===== src/rtl/ccff_loader_pkg.sv =====
// Shared types and helpers for the configuration-chain bitstream loader.
// Latency: n/a (types and constant functions only).
// Backpressure: n/a.
package ccff_loader_pkg;

    typedef enum logic [1:0] {
        IDLE  = 2'd0,
        LOAD  = 2'd1,
        SHIFT = 2'd2,
        DONE  = 2'd3
    } state_t;

    // Bits carried by the last word of the stream. A chain that is an exact
    // multiple of the word width ends on a full word.
    function automatic int final_word_bits(input int chain_len, input int data_w);
        int rem;
        rem = chain_len % data_w;
        return (rem == 0) ? data_w : rem;
    endfunction

endpackage


===== src/rtl/ccff_word_serializer.sv =====
// Word-to-bit serializer: holds one word and shifts it out MSB-first, nb bits per word.
// Latency: head shows the word MSB the cycle after load; one bit per shift cycle.
// Backpressure: none internally; the parent only pulses shift while the chain accepts bits.
module ccff_word_serializer #(
    parameter int DATA_W = 8,
    parameter int NB_W   = $clog2(DATA_W + 1)
) (
    input  logic              prog_clk,
    input  logic              prog_reset_n,
    input  logic              load,
    input  logic [DATA_W-1:0] load_data,
    input  logic [NB_W-1:0]   load_nb,
    input  logic              shift,
    output logic              head,
    output logic              last_bit
);

    logic [DATA_W-1:0] sreg_q, sreg_d;
    logic [NB_W-1:0]   nb_q, nb_d;

    // Load has priority so a new word can replace the one whose last bit is leaving.
    always_comb begin
        sreg_d = sreg_q;
        nb_d   = nb_q;
        if (load) begin
            sreg_d = load_data;
            nb_d   = load_nb;
        end else if (shift) begin
            sreg_d = {sreg_q[DATA_W-2:0], 1'b0};
            if (nb_q != '0) begin
                nb_d = nb_q - NB_W'(1);
            end
        end
    end

    // Word and remaining-bit registers.
    always_ff @(posedge prog_clk or negedge prog_reset_n) begin
        if (!prog_reset_n) begin
            sreg_q <= '0;
            nb_q   <= '0;
        end else begin
            sreg_q <= sreg_d;
            nb_q   <= nb_d;
        end
    end

    assign head     = sreg_q[DATA_W-1];
    assign last_bit = (nb_q == NB_W'(1));

endmodule


===== src/rtl/ccff_bitstream_loader.sv =====
// Streams a bitstream into the fabric ccff chain, MSB-first; optional tail readback (CCFF_READBACK_EN).
// Latency: first ccff_shift_en the cycle after the accepting handshake; back-to-back words have no bubble.
// Backpressure: s_ready drops while a word shifts (except its last bit); starvation stalls the chain, rd_* has none.
module ccff_bitstream_loader
    import ccff_loader_pkg::*;
#(
    parameter int CHAIN_LEN = 1024,
    parameter int DATA_W    = 8,
    parameter int CNT_W     = $clog2(CHAIN_LEN + 1)
) (
    input  logic              prog_clk,
    input  logic              prog_reset_n,
    input  logic              start,
    input  logic              abort,
    input  logic [DATA_W-1:0] s_data,
    input  logic              s_valid,
    output logic              s_ready,
    output logic              ccff_head,
    output logic              ccff_shift_en,
    input  logic              ccff_tail,
    output logic              busy,
    output logic              config_done,
    output logic [CNT_W-1:0]  bit_count,
    output logic [DATA_W-1:0] rd_data,
    output logic              rd_valid
);

    localparam int NB_W     = $clog2(DATA_W + 1);
    localparam int FINAL_NB = final_word_bits(CHAIN_LEN, DATA_W);

    state_t           state_q, state_d;
    logic [CNT_W-1:0] bit_count_q, bit_count_d;
    logic             config_done_q, config_done_d;
    logic             head_q, head_d;

    logic             ser_load, ser_shift, ser_head, ser_last_bit;
    logic [NB_W-1:0]  ser_nb;
    logic [CNT_W-1:0] cnt_after, load_base;
    logic [31:0]      remaining;
    logic             chain_end;
    logic             restart;

    // Bit bookkeeping: where the count will stand after this cycle, and how many
    // bits the word accepted now must carry.
    always_comb begin
        cnt_after = bit_count_q + CNT_W'(1);
        chain_end = (cnt_after == CNT_W'(CHAIN_LEN));
        load_base = (state_q == SHIFT) ? cnt_after : bit_count_q;
        remaining = 32'(CHAIN_LEN) - 32'(load_base);
        ser_nb    = (remaining <= 32'(DATA_W)) ? NB_W'(FINAL_NB) : NB_W'(DATA_W);
    end

    // Loader FSM: next state, counters and handshake/shift outputs.
    always_comb begin
        state_d       = state_q;
        bit_count_d   = bit_count_q;
        config_done_d = config_done_q;
        head_d        = head_q;
        ser_load      = 1'b0;
        ser_shift     = 1'b0;
        restart       = 1'b0;
        s_ready       = 1'b0;
        ccff_shift_en = 1'b0;
        busy          = 1'b0;
        case (state_q)
            IDLE: begin
                if (start) begin
                    restart     = 1'b1;
                    bit_count_d = '0;
                    state_d     = LOAD;
                end
            end
            LOAD: begin
                busy    = 1'b1;
                s_ready = 1'b1;
                if (s_valid) begin
                    ser_load = 1'b1;
                    state_d  = SHIFT;
                end
            end
            SHIFT: begin
                busy          = 1'b1;
                ccff_shift_en = 1'b1;
                ser_shift     = 1'b1;
                head_d        = ser_head;
                bit_count_d   = cnt_after;
                if (ser_last_bit) begin
                    if (chain_end) begin
                        config_done_d = 1'b1;
                        state_d       = DONE;
                    end else begin
                        // Accept the next word on the last bit so the chain never idles.
                        s_ready = 1'b1;
                        if (s_valid) begin
                            ser_load = 1'b1;
                        end else begin
                            state_d = LOAD;
                        end
                    end
                end
            end
            DONE: begin
                if (start) begin
                    restart       = 1'b1;
                    bit_count_d   = '0;
                    config_done_d = 1'b0;
                    state_d       = LOAD;
                end
            end
            default: state_d = IDLE;
        endcase
        // Abort overrides everything, including a simultaneous start.
        if (abort) begin
            state_d       = IDLE;
            bit_count_d   = '0;
            config_done_d = 1'b0;
            ser_load      = 1'b0;
            restart       = 1'b0;
        end
        ccff_head = ccff_shift_en ? ser_head : head_q;
    end

    // FSM state, bit counter, sticky done flag and held head bit.
    always_ff @(posedge prog_clk or negedge prog_reset_n) begin
        if (!prog_reset_n) begin
            state_q       <= IDLE;
            bit_count_q   <= '0;
            config_done_q <= 1'b0;
            head_q        <= 1'b0;
        end else begin
            state_q       <= state_d;
            bit_count_q   <= bit_count_d;
            config_done_q <= config_done_d;
            head_q        <= head_d;
        end
    end

    assign bit_count   = bit_count_q;
    assign config_done = config_done_q;

    ccff_word_serializer #(
        .DATA_W (DATA_W),
        .NB_W   (NB_W)
    ) u_ser (
        .prog_clk     (prog_clk),
        .prog_reset_n (prog_reset_n),
        .load         (ser_load),
        .load_data    (s_data),
        .load_nb      (ser_nb),
        .shift        (ser_shift),
        .head         (ser_head),
        .last_bit     (ser_last_bit)
    );

`ifdef CCFF_READBACK_EN
    logic [DATA_W-1:0] rb_sreg_q, rb_sreg_d, rb_word;
    logic [DATA_W-1:0] rd_data_q, rd_data_d;
    logic [NB_W-1:0]   rb_cnt_q, rb_cnt_d, rb_cnt_next;
    logic              rd_valid_q, rd_valid_d;

    // Pack tail samples MSB-first; emit full words and a left-aligned final partial word.
    always_comb begin
        rb_sreg_d   = rb_sreg_q;
        rb_cnt_d    = rb_cnt_q;
        rd_data_d   = rd_data_q;
        rd_valid_d  = 1'b0;
        rb_word     = {rb_sreg_q[DATA_W-2:0], ccff_tail};
        rb_cnt_next = rb_cnt_q + NB_W'(1);
        if (abort || restart) begin
            rb_sreg_d = '0;
            rb_cnt_d  = '0;
        end else if (ccff_shift_en) begin
            if ((rb_cnt_next == NB_W'(DATA_W)) || chain_end) begin
                rd_valid_d = 1'b1;
                rd_data_d  = rb_word << (NB_W'(DATA_W) - rb_cnt_next);
                rb_sreg_d  = '0;
                rb_cnt_d   = '0;
            end else begin
                rb_sreg_d = rb_word;
                rb_cnt_d  = rb_cnt_next;
            end
        end
    end

    // Readback packing registers and output strobe.
    always_ff @(posedge prog_clk or negedge prog_reset_n) begin
        if (!prog_reset_n) begin
            rb_sreg_q  <= '0;
            rb_cnt_q   <= '0;
            rd_data_q  <= '0;
            rd_valid_q <= 1'b0;
        end else begin
            rb_sreg_q  <= rb_sreg_d;
            rb_cnt_q   <= rb_cnt_d;
            rd_data_q  <= rd_data_d;
            rd_valid_q <= rd_valid_d;
        end
    end

    assign rd_data  = rd_data_q;
    assign rd_valid = rd_valid_q;
`else
    logic unused_rb;
    assign unused_rb = ccff_tail ^ restart;
    assign rd_data   = '0;
    assign rd_valid  = 1'b0;
`endif

endmodule


===== config.mk =====
export PLATFORM = ihp-sg13g2
export DESIGN_NAME = ccff_bitstream_loader
export DESIGN_NICKNAME = d
export VERILOG_FILES = /design/src/rtl/ccff_loader_pkg.sv /design/src/rtl/ccff_word_serializer.sv /design/src/rtl/ccff_bitstream_loader.sv
export SDC_FILE = /design/constraint.sdc
export NUM_CORES = 1
export LEC_CHECK = 0
export BUFFER_PORTS_ARGS = -buffer_cell sg13g2_buf_4
export CORE_MARGIN = 17
export CORE_UTILIZATION = 50
export CTS_BUF_LIST = sg13g2_buf_8
export DETAILED_ROUTE_END_ITERATION = 10
export PLACE_DENSITY = 0.75
export SLEW_MARGIN = 20
export SYNTH_ARGS = -nofsm -noshare
export SYNTH_HDL_FRONTEND = slang
export SYNTH_SLANG_ARGS = --single-unit

===== constraint.sdc =====
create_clock -name prog_clk -period 1.3 [get_ports prog_clk]
set_clock_uncertainty 0.05 [all_clocks]
set_input_delay 0.065 -clock prog_clk [delete_from_list [all_inputs] [get_ports prog_clk]]
set_output_delay 0.065 -clock prog_clk [all_outputs]
set_load 0.1 [all_outputs]

Word-level counts from Yosys, hierarchy flattened
Cells that the tools add are included.
{ "word_totals": {"regBits": 27, "latchBits": 0, "ram_bits": 0, "rom_bits": 0, "out_inout_bits": 25, "elab_cells": 62, "mem_count": 0} }
{ "op_classes": {"addsub": 2, "n_mul": 0, "div_mod_pow": 0, "n_lt_le_gt_ge": 0, "n_eq_ne": 11, "shift": 0, "n_mux": 31, "bitwise_logic": 0, "n_reduce_logical": 12} }
{ "op_table": {"columns": ["operator", "n"], "rows": [
  ["$mux 11", 2],
  ["$pmux 11 s2", 1],
  ["$mux 8", 2],
  ["$mux 1", 13],
  ["$mux 2", 6],
  ["$mux 4", 3],
  ["$ne 3x3->1 const B", 4],
  ["$add 11x1->11 const B", 1],
  ["$eq 11x11->1 const B", 1],
  ["$reduce_and 4->1", 2],
  ["$pmux 1 s2", 3],
  ["$pmux 2 s3", 1],
  ["$reduce_bool 3->1", 2],
  ["$eq 2x2->1 const B", 2],
  ["$eq 4x1->1 const B", 1],
  ["$ne 4x4->1 const B", 1],
  ["$reduce_and 2->1", 2],
  ["$reduce_bool 2->1", 2],
  ["$reduce_bool 4->1", 1],
  ["$reduce_or 2->1", 2],
  ["$sub 4x1->4 const B", 1],
  ["$ne 3x1->1 const B", 1],
  ["$eq 2x1->1 const B", 1],
  ["$logic_not 2->1", 1]
]} }

Longest topological paths before layout
Gate-level depths: netlist of the first run.
{ "logic_depth": {"ltp_word": 8, "ltp_mapped": 7} }

Modules after synthesis
A second synthesis of the first run with hierarchy kept.
{ "hier_totals": {"hier_cells": 184, "hier_area_um2": 2853.7} }
{ "modules_own_cells": {"columns": ["mod", "instances", "cells_per_inst", "area_each_um2", "seq_area_each_um2"], "rows": [
  ["ccff_bitstream_loader", 1, 113, 1661.7, 734.8],
  ["ccff_word_serializer", 1, 71, 1192.0, 587.9]
]} }

Worst setup path before layout of the first run
OpenSTA, ideal clock, no wires.
{ "synth_path": {"kind": "register to output", "startpoint": "register bit_count_q[0], in the netlist bit_count[0]", "endpoint": "output s_ready", "t_arrival_ps": 1518, "slack_ps": -333, "stages_incl_launch_ff": 6, "n_path_buf": 1, "path_cell_list": "dfrbpq_1 and4_1 buf_2 nand4_1 nand2b_1 nand2_1"} }
{ "synth_between": {"elab_chain_cells": 5} }
{ "synth_rtl": {"columns": ["element", "line_no", "source"], "rows": [
  ["from (decl)", "ccff_bitstream_loader.sv:32", "logic [CNT_W-1:0] bit_count_q, bit_count_d;"],
  ["from (signal assigned)", "ccff_bitstream_loader.sv:132", "bit_count_q <= bit_count_d;"],
  ["$add 11x1->11", "ccff_bitstream_loader.sv:46", "cnt_after = bit_count_q + CNT_W'(1);"],
  ["$eq 11x11->1", "ccff_bitstream_loader.sv:47", "chain_end = (cnt_after == CNT_W'(CHAIN_LEN));"],
  ["$mux 1", "ccff_bitstream_loader.sv:88", "if (chain_end) begin"],
  ["$mux 1", "ccff_bitstream_loader.sv:87", "if (ser_last_bit) begin"],
  ["$pmux 1 s2", "ccff_bitstream_loader.sv:65", "case (state_q)"],
  ["to (decl)", "ccff_bitstream_loader.sv:17", "output logic s_ready,"]
]} }
Every way passes these cells.

Worst setup path in the final report of the first run
{ "layout_path": {"startpoint": "register state_q[0]", "endpoint": "register u_ser.sreg_q[5]"} }
{ "layout_between": {"elab_chain_cells": 4, "word_cells_on_any_way": 7} }
{ "layout_rtl": {"columns": ["element", "line_no", "source"], "rows": [
  ["from (decl)", "ccff_bitstream_loader.sv:31", "state_t state_q, state_d;"],
  ["from (signal assigned)", "ccff_bitstream_loader.sv:131", "state_q <= state_d;"],
  ["$eq 2x2->1 or $eq 2x1->1 (tied branches)", "ccff_bitstream_loader.sv:65", null],
  ["$pmux 1 s2", "ccff_bitstream_loader.sv:65", null],
  ["$mux 1", "ccff_bitstream_loader.sv:113", "if (abort) begin"],
  ["$mux 8 or $reduce_bool 2->1 (tied branches)", null, null],
  ["to (signal assigned)", "ccff_word_serializer.sv:42", "sreg_q <= sreg_d;"],
  ["to (decl)", "ccff_word_serializer.sv:18", "logic [DATA_W-1:0] sreg_q, sreg_d;"]
]} }
Parallel ways exist; a longest one is shown, timed or not.
A chain may end at the register's enable or synchronous reset.

==> results of run 1 <==
==> power groups by stage <==
stage                     clock network [mW]  logic [mW]  registers [mW]
after CTS                              0.502       0.646            1.49
final                                  0.493       0.647            1.49
after global placement                     0       0.623            1.49
after global routing                   0.532       0.696            1.50
after floorplan                            0       0.472            1.51
after detailed placement                   0       0.642            1.50
==> worst paths after layout <==
check	end	slack (ns)	start
max	u_ser.sreg_q[5]	0.08	state_q[0]
min reg2reg	bit_count[1]	0.27	bit_count[0]
min	state_q[0]	0.03	abort
min in group asynchronous	bit_count[9]	0.07	prog_reset_n
max in group asynchronous	state_q[0]	0.83	prog_reset_n
max reg2reg	u_ser.sreg_q[5]	0.08	state_q[0]
==> state kept, by name, summed over array words and instances (netlist names) <==
| signal | flops |
|---|---|
| u_ser.sreg_q | 8 |
| state_q | 2 |
| bit_count | 11 |
| u_ser.nb_q | 4 |
| config_done | 1 |
| head_q | 1 |
==> per-layer routing <==
| metal | share of wire | vias up |
|---|---|---|
| Metal4 | 0.031 | 0 |
| Metal1 | - | 706 |
| Metal3 | 0.47 | 36 |
| Metal5 | 0 | - |
| Metal2 | 0.50 | 633 |
==> area by class of cell <==
class | instances | area, um2 | share of cell area
clock buffers | 5 | 118 | 0.0343
clock inverters | 2 | 10.9 | 0.00317
inverters | 9 | 61.7 | 0.0179
multi-input cells | 116 | 1260 | 0.367
flip-flops and latches | 27 | 1340 | 0.389
tie cells | 9 | 65.3 | 0.0190
repair buffers | 51 | 582 | 0.169
==> stage by stage <==
step | utilization | std cells | power [mW]
CTS | 0.639 | 217 | 2.64
global placement | 0.615 | 210 | 2.12
detailed placement | 0.615 | 210 | 2.14
floorplan | - | 178 | 1.98
global route | 0.643 | 219 | 2.73
finish | 0.643 | 219 | 2.63
==> logic make-up after synthesis <==
kind of cell,share of synthesized area
AO/OA/AOI/OAI,0.102
XOR/XNOR,0.0155
other,0.00258
flip-flops,0.471
AND/OR/NAND/NOR,0.233
buffers and inverters,0.0788
multiplexers,0.0969
==> timing repair <==
action,4_1_cts,5_1_grt
hold buffers,0,0
endpoints found under the setup margin,0,6
gates resized for setup,0,0
setup buffers,0,2
==> cells in the mapped netlist, types with 2 or more instances <==
cell	n	area share
nand2b_1	7	0.023
nor2_1	6	0.016
inv_1	8	0.016
mux2_1	15	0.097
and4_1	2	0.010
a21oi_1	9	0.029
buf_1	13	0.034
nor4_1	4	0.016
and3_1	2	0.0090
a21o_1	3	0.014
buf_2	2	0.0065
nor2b_1	5	0.016
a22oi_1	7	0.027
dfrbpq_1	27	0.47
nand3_1	19	0.061
nor3_1	4	0.013
o21ai_1	10	0.032
nand4_1	6	0.023
nand2_1	9	0.023
xor2_1	3	0.016
buf_8	2	0.017
==> worst max-delay path: stages (launching register included) <==
cell and delay [ns]:
dfrbpq_1 0.20, nand2b_2 0.19, inv_8 0.05, nand4_1 0.11
a22oi_1 0.14, buf_2 0.17, mux2_1 0.18
==> results.ini, run 1 <==
[outcome]
status=completed

[place]
hpwl_um=4120
port_buffers=28
preCtsSetupSlack_ns=0.0729
placedInstanceArea_um2=3290
gp_congestion=0.573

[finish]
antennaDiodeCount=0
final_cell_mix=buf_4, buf_1, nand3_1
layout_commonest_cell=buf_4
synthToLayoutAreaGrowth_pct=22.4
nets=233
fillers=261
final_area_um2=3440
drive_gt1_frac=0.219

[setup_path]
path_class=reg2reg
cp.arrival_ns=1.20
cp_data_required_time_ns=1.28
start_kind=flip-flop
critPathCaptureType=flip-flop
r2r_cells=6
cp_max_fo=8

[sta]
rsz0062_at_grt=false
hold_viol_final=0
worst_slew_margin_rel=0.863
setup-tns-final_ns=0
drv_fanout=0
fin_ws_ns=0.0814
tightestPinTransition_ns=0.343
hold_slack_ns=0.0340
slew_viol_final=0
setup_viol=0
period_needed_ns=1.22
min_period_over_period=0.937
timing.fmax_mhz=821

[logic_synthesis]
ys_ff_latch=27
synth_seq_area_share=0.471
syn_area_per_cell_um2=16.5
synth.distinct_cells=28
synth_top_flop_cell=dfrbpq_1
synth_cells=170
netlist_area_um2=2810
yosysWarnings=1

[routing]
wl_metal2_um=2620
wl_metal4_um=163
dr.pass1.iters=4
totalWireLength_um=5240
drc=0
drtAntennaViolNets=0
via_per_inst=6.28
via_count=1375
wl_per_cell_um=23.9
routed-wl-metal3_um=2460
drtIter0Drc=101

[power_and_ir_drop]
p_leak_nw=143
clockPowerShare=0.188
switching_share=0.253
seqPwrFrac=0.566
powerDensity_nw_per_um2=764
p_int_mw=1.96
peakVddDrop_mv=4.12
p_sw_mw=0.663
comb_power_share=0.246

[floorplanning]
die_area_um2=11900
die_w_um=109
taps=0
die_y_um=109
io_pins=39
coreArea_um2=5340
initial_utilization=0.526
core.rowCount=19

[flow_run]
cap_violations=0

[global_route]
use_metal2=0.172
grt.total_usage=0.0653
grt_overflow=0
grt_max_degree=9
grt.busiest_layer=Metal2
grt_pass1_wl_um=8600
antenna_found_initial=0
use_metal4=0
grt_pass1_vias=1407
metal3_usage=0.0989

[cts]
clk_latency_ns=0.15
cts_tree=built
path_clk_slew_ns=0.03
clk_root_buffer_cell=buf_8
cts_buffers=5
htreeDepth=2
numClockSinks=27
cts_buffer_depth=2

[hold_path]
hold_path_class=in2reg
holdPathStages=2

(Power assumes the default switching activity.)
==> run 2, diff against run 1 <==
--- a/config.mk
+++ b/config.mk
@@ -9,6 +9,5 @@
 export CORE_MARGIN = 17
-export CORE_UTILIZATION = 50
+export CORE_UTILIZATION = 27
 export CTS_BUF_LIST = sg13g2_buf_8
 export DETAILED_ROUTE_END_ITERATION = 10
-export PLACE_DENSITY = 0.75
 export SLEW_MARGIN = 20
==> constraint.sdc (replaced) <==
create_clock -name prog_clk -period 1.3 [get_ports prog_clk]
set_clock_uncertainty 0.05 [all_clocks]
set_input_delay 0.26 -clock prog_clk [delete_from_list [all_inputs] [get_ports prog_clk]]
set_output_delay 0.26 -clock prog_clk [all_outputs]
set_load 0.1 [all_outputs]
==> run 2 against run 1 <==
Effect of this change: final cell count up 6.4%; register-to-register slack about the same; sequential share of layout area down 1.5 points; power up 0.63%; die area up 56%; non-clock buffer count up 13; critical path type is now reg2out.
==> results.ini, run 2 (same netlist as run 1, synthesis figures left out) <==
[outcome]
status=completed

[finish]
final_cell_mix=buf_1, buf_4, nand3_1
largest_reg_flops=11  ; unchanged
final_util=0.360  ; -0.284
layout_commonest_cell=buf_1
synthToLayoutAreaGrowth_pct=27.5
antennaDiodeCount=0  ; unchanged
drive_gt1_frac=0.227  ; +0.00829
nets=246  ; +5.6%

[cts]
numClockSinks=27  ; unchanged
clk_root_buffer_cell=buf_8
clk_latency_ns=0.14  ; about the same
path_clk_slew_ns=0.03  ; about the same
hold_buffers=0  ; unchanged
cts_buffers=5  ; unchanged
cts_tree=built
htreeDepth=2  ; unchanged
cts_buffer_depth=2  ; unchanged

[power_and_ir_drop]
p_sw_mw=0.660  ; -0.42%
comb_power_share=0.253  ; +0.007
powerDensity_nw_per_um2=738  ; -3.3%
p_int_mw=1.98  ; +0.98%
clockPowerShare=0.186  ; -0.002
seqPwrFrac=0.561  ; -0.005
p_leak_nw=417  ; +190%
switching_share=0.250  ; -0.00265
peakVddDrop_mv=3.23  ; -22%

[setup_path]
critPathBufInv=1  ; -1
crit_start=bit_count[7]
r2r_cells=6  ; unchanged
path_cells=and4_1, nand4_1, nand2b_1, nand2_2, buf_8
start_kind=flip-flop
r2r_setup_slack_ns=0.09  ; about the same
critPathCaptureType=output port
r2r-start=bit_count[5]
cp_data_required_time_ns=0.99  ; -0.29 ns
slowest_delay_ns=0.18  ; -0.02 ns
path_depth=5  ; -1
cp.arrival_ns=0.96  ; -0.24 ns
path_class=reg2out
endpoint=s_ready
crit_path_top_delay_cell=dfrbpq_2
cp_max_fo=2  ; -6
r2r-end=u_ser.sreg_q[5]
cp_top_family=simple AND/OR/NAND/NOR gates

[sta]
drv_fanout=0  ; unchanged
setup_viol=0  ; unchanged
setup-tns-final_ns=0  ; unchanged
min_period_over_period=0.976  ; +0.0387
slew_viol_final=0  ; unchanged
rsz0062_at_grt=true
period_needed_ns=1.27  ; +0.0503 ns
tightestPinTransition_ns=0.286  ; -0.0576 ns
timing.fmax_mhz=788  ; -4.0%
hold_viol_final=0  ; unchanged
worst_slew_margin_rel=0.886  ; +0.0230

[place]
hpwl_um=4250  ; +3.0%
gp_congestion=0.493  ; -14%
port_buffers=28  ; unchanged

[global_route]
grt_pass1_vias=1412  ; +0.36%
grt_max_degree=9  ; unchanged
grt_overflow=0  ; unchanged
antenna_found_initial=0  ; unchanged
grt_pass1_wl_um=8640  ; +0.51%
grt.total_usage=0.0419  ; -0.0234

[routing]
wl_metal2_um=2960  ; +13%
drtIter0Drc=103  ; +2.0%
totalWireLength_um=5440  ; +3.8%
drc=0  ; unchanged
dr.pass1.iters=4  ; unchanged
drtAntennaViolNets=0  ; unchanged
via_count=1342  ; -2.4%
routed-wl-metal3_um=2430  ; -1.5%
wl_per_cell_um=23.4  ; -2.4%
top_layer=Metal4
via_per_inst=5.76  ; -8.3%
wl_metal4_um=63  ; -61%

[floorplanning]
die_area_um2=18500  ; +56%
coreArea_um2=9950  ; +86%
io_pins=39  ; unchanged
core.rowCount=26  ; +7
die_w_um=136  ; +25%
initial_utilization=0.282  ; -0.243
taps=0  ; unchanged
die_y_um=136  ; +25%

[hold_path]
hold_path_class=in2reg

[flow_run]
cap_violations=0  ; unchanged

run 2: layout make-up:
| cell class | count | area [um2] |
|---|---|---|
| inverter | 9 | 61.7 |
| sequential | 27 | 1340 |
| tie | 9 | 65.3 |
| timing repair buffer | 64 | 704 |
| multi-input combinational | 116 | 1280 |
| clock buffer | 5 | 118 |
| clock inverter | 3 | 16.3 |
| fill | 655 | 6370 |
run 2: worst min path at each step:
stage,start,endpoint,slack [ns],cells after the start
2_1_floorplan,u_ser.nb_q[3],u_ser.nb_q[2],0.26,2
3_3_place_gp,bit_count[9],bit_count[9],0.25,1
3_5_place_dp,bit_count[9],bit_count[9],0.25,1
4_1_cts,abort,state_q[0],0.22,2
5_1_grt,abort,state_q[0],0.23,2
6_report,abort,state_q[0],0.23,2
run 2: timing repair:
item	CTS	global route
setup buffers	11	2
setup endpoints to repair	1	11
pin swaps	4	4
gates resized for setup	2	2
run 2: power by group through the flow:
| stage | Combinational, mW | Sequential [mW] | Clock, mW |
|---|---|---|---|
| 2_1_floorplan | 0.473 | 1.51 | 0 |
| 3_3_place_gp | 0.639 | 1.49 | 0 |
| 3_5_place_dp | 0.642 | 1.50 | 0 |
| 4_1_cts | 0.671 | 1.48 | 0.507 |
| 5_1_grt | 0.727 | 1.50 | 0.541 |
| 6_report | 0.669 | 1.48 | 0.493 |
run 2: stage by stage:
| step | instance area (um2) | worst slack, ns | instances | hold slack (ns) | total power, mW |
|---|---|---|---|---|---|
| global route | 3580 | -0.0656 | 233 | 0.226 | 2.77 |
| floorplan | 2890 | -0.154 | 178 | 0.257 | 1.98 |
| CTS | 3560 | 0.000595 | 233 | 0.223 | 2.66 |
| detailed placement | 3340 | 0.0642 | 214 | 0.246 | 2.14 |
| global placement | 3340 | 0.0846 | 214 | 0.248 | 2.13 |
| finish | 3580 | 0.0312 | 233 | 0.231 | 2.64 |
run 2: per-layer routing:
metal / GRT usage / vias up
Metal3: 0.0653 / 18
Metal1: - / 736
Metal2: 0.107 / 588
Metal4: 0 / 0
Metal5: 0 / -
==> run 3, diff against run 2 <==
ABC_AREA = 1   (was default)
==> run 3 against run 2 <==
Effect of this change: the flow now finishes with violations (negative setup slack); highest routed layer unchanged; critical endpoint unchanged; power increased by 23%; core utilization is 2.0 points higher; critical path depth grew 3; critical path type unchanged; sequential share of layout area hardly changed.
==> results.ini, run 3 <==
[logic_synthesis]
synthTopCellsByCount=nand2_1, inv_1, dfrbpq_1
synth_compound_area_frac=0.0778  ; -0.0242
synth_seq_area_share=0.493  ; +0.0219
ys_ff_latch=27  ; unchanged
synth.distinct_cells=23  ; -18%
synth_cells=197  ; +16%
yosysMostFrequentCell=nand2_1
synth_xor_area_frac=0.00541  ; -0.0101
synth.area.mux_share=0.00676  ; -0.0901
synth_top_cell_by_area=dfrbpq_1
synth_area_leaders=dfrbpq_1, nand2_1, nand3_1, inv_1, o21ai_1
synth_top_flop_cell=dfrbpq_1
synth_comb_area_leader=simple AND/OR/NAND/NOR gates
synth_top_area_frac=0.493  ; +0.0219
synthSimpleGateAreaFrac=0.309  ; +0.0758
syn_area_per_cell_um2=13.6  ; -18%
yosysWarnings=1  ; unchanged
netlist_area_um2=2680  ; -4.5%

[finish]
antennaDiodeCount=0  ; unchanged
multi_input_area_um2=1130  ; -11%
nets=276  ; +12%
final_cells=263  ; +13%
synthToLayoutAreaGrowth_pct=32.8
drive_gt1_frac=0.262  ; +0.0349
final_cell_mix=nand2_1, inv_1, buf_1
register_area_um2=1330  ; -0.54%
layout_commonest_cell=nand2_1
fillers=621  ; -5.2%
largest_reg_flops=11  ; unchanged

[cts]
path_clk_slew_ns=0.03  ; about the same
cts_buffer_depth=2  ; unchanged
cts_tree=built
cts_buffers=5  ; unchanged
htreeDepth=2  ; unchanged
numClockSinks=27  ; unchanged
hold_buffers=0  ; unchanged
clk_latency_ns=0.15  ; about the same
clk_root_buffer_cell=buf_8

[floorplanning]
die_y_um=134  ; -1.7%
die_w_um=134  ; -1.7%
die_area_um2=17900  ; -3.3%
core.rowCount=25  ; -3.8%
taps=0  ; unchanged
io_pins=39  ; unchanged
initial_utilization=0.286  ; +0.00362
coreArea_um2=9390  ; -5.7%

[setup_path]
crit_start=bit_count[1]
cp_max_fo=3  ; +1
cp_top_family=simple AND/OR/NAND/NOR gates
cpMostUsedCell=nand2_2
critPathCaptureType=output port
path_cells=nand2_2, nor3_2, nand3_1, nor2b_2, nand3_1, nand2_2, nand2_2, buf_8
r2r_cells=13  ; +7
slowest_delay_ns=0.19  ; about the same
crit_path_top_delay_cell=dfrbpq_2
critPathBufInv=1  ; unchanged
endpoint=s_ready
cp_data_required_time_ns=0.99  ; about the same
path_class=reg2out
r2r-end=u_ser.sreg_q[7]
r2r-start=bit_count[1]
cp.arrival_ns=1.07  ; +0.11 ns
start_kind=flip-flop
r2r_setup_slack_ns=-0.05  ; -0.14 ns
path_depth=8  ; +3

[sta]
setup_viol=10  ; +10
hold_viol_final=0  ; unchanged
slew_viol_final=0  ; unchanged
drv_fanout=0  ; unchanged
min_period_over_period=1.06  ; +0.0882
tightestPinTransition_ns=0.223  ; -0.0621 ns
fin_ws_ns=-0.0835  ; -0.115 ns
rsz0062_at_grt=true
worst_slew_margin_rel=0.911  ; +0.0248
timing.fmax_mhz=723  ; -8.3%
period_needed_ns=1.38  ; +0.115 ns
hold_slack_ns=0.228  ; -0.00303 ns

[place]
port_buffers=28  ; unchanged
dp.cells=245  ; +14%
hpwl_um=4090  ; -3.7%
gp_congestion=0.495  ; +0.28%

[hold_path]
hold_path_class=in2reg

[global_route]
antenna_found_initial=0  ; unchanged
grt.busiest_layer=Metal2
metal3_usage=0.0733  ; +0.00803
grt_pass1_wl_um=8260  ; -4.4%
grt_pass1_vias=1372  ; -2.8%
grt_overflow=0  ; unchanged
use_metal2=0.0943  ; -0.0129
use_metal4=0  ; unchanged
grt_max_degree=9  ; unchanged
grt.total_usage=0.0414  ; -0.000532

[routing]
via_count=1322  ; -1.5%
via_per_inst=5.03  ; -13%
drtAntennaViolNets=0  ; unchanged
dr.pass1.iters=4  ; unchanged
totalWireLength_um=5210  ; -4.4%
drc=0  ; unchanged
drtIter0Drc=55  ; -47%
wl_per_cell_um=19.8  ; -15%

[outcome]
status=finished with violations
violations=negative setup slack

[power_and_ir_drop]
peakVddDrop_mv=20.7  ; +540%
powerDensity_nw_per_um2=916  ; +24%
p_leak_nw=381  ; -8.6%

[flow_run]
cap_violations=0  ; unchanged

-- run 3: worst min path at each step --
stage / start / endpoint / cells after the start
6_report: s_data[0] / u_ser.sreg_q[0] / 3
2_1_floorplan: u_ser.sreg_q[0] / u_ser.sreg_q[0] / 2
3_5_place_dp: u_ser.nb_q[0] / u_ser.nb_q[0] / 2
3_3_place_gp: u_ser.nb_q[3] / u_ser.nb_q[3] / 2
4_1_cts: s_data[0] / u_ser.sreg_q[0] / 3
5_1_grt: s_data[0] / u_ser.sreg_q[0] / 3
-- run 3: what timing repair did --
item	CTS	global route
pin swaps	2	1
hold endpoints to repair	0	0
setup buffers	5	5
gates resized for setup	14	8
endpoints found under the setup margin	3	22
-- run 3: final cells by class --
class                      count  area share
inverter                      30      0.0484
tie                            9      0.0183
timing repair buffer          63       0.205
multi-input combinational    126       0.317
sequential                    27       0.374
clock inverter                 3     0.00458
clock buffer                   5      0.0331
-- run 3: kinds of logic (layout without fill, tap and decap cells) --
kind of cell / Yosys count / in the layout
AND/OR/NAND/NOR: 101 / 101
buffers and inverters: 43 / 101
flip-flops: 27 / 27
AO/OA/AOI/OAI: 23 / 23
other: 1 / 9
XOR/XNOR: 1 / 1
multiplexers: 1 / 1
-- run 3: power by group --
part / internal [mW] / total, mW / switching, mW
sequential: 1.47 / 1.55 / 0.0792
clock: 0.291 / 0.492 / 0.201
combinational: 0.421 / 1.22 / 0.802
-- run 3: worst min-delay path, stage by stage --
cell and delay (ns):
buf_4 0.06, nand2_1 0.03, nand2_1 0.04
-- run 3: layer usage --
layer	vias to the layer above	routed length, um
Metal1	761	-
Metal2	553	2790
Metal5	-	0
Metal4	0	18
Metal3	8	2390
-- run 3: stage by stage --
stage | area (um2) | power [mW] | setup slack [ns] | setup TNS, ns | utilization
floorplan | 2770 | 2.38 | -0.545 | -6.65 | -
global placement | 3260 | 2.65 | 0.0332 | 0 | 0.347
detailed placement | 3260 | 2.67 | 0.00620 | 0 | 0.347
CTS | 3490 | 3.24 | -0.108 | -0.571 | 0.371
global route | 3560 | 3.44 | -0.203 | -2.46 | 0.380
finish | 3560 | 3.26 | -0.0835 | -0.392 | 0.380
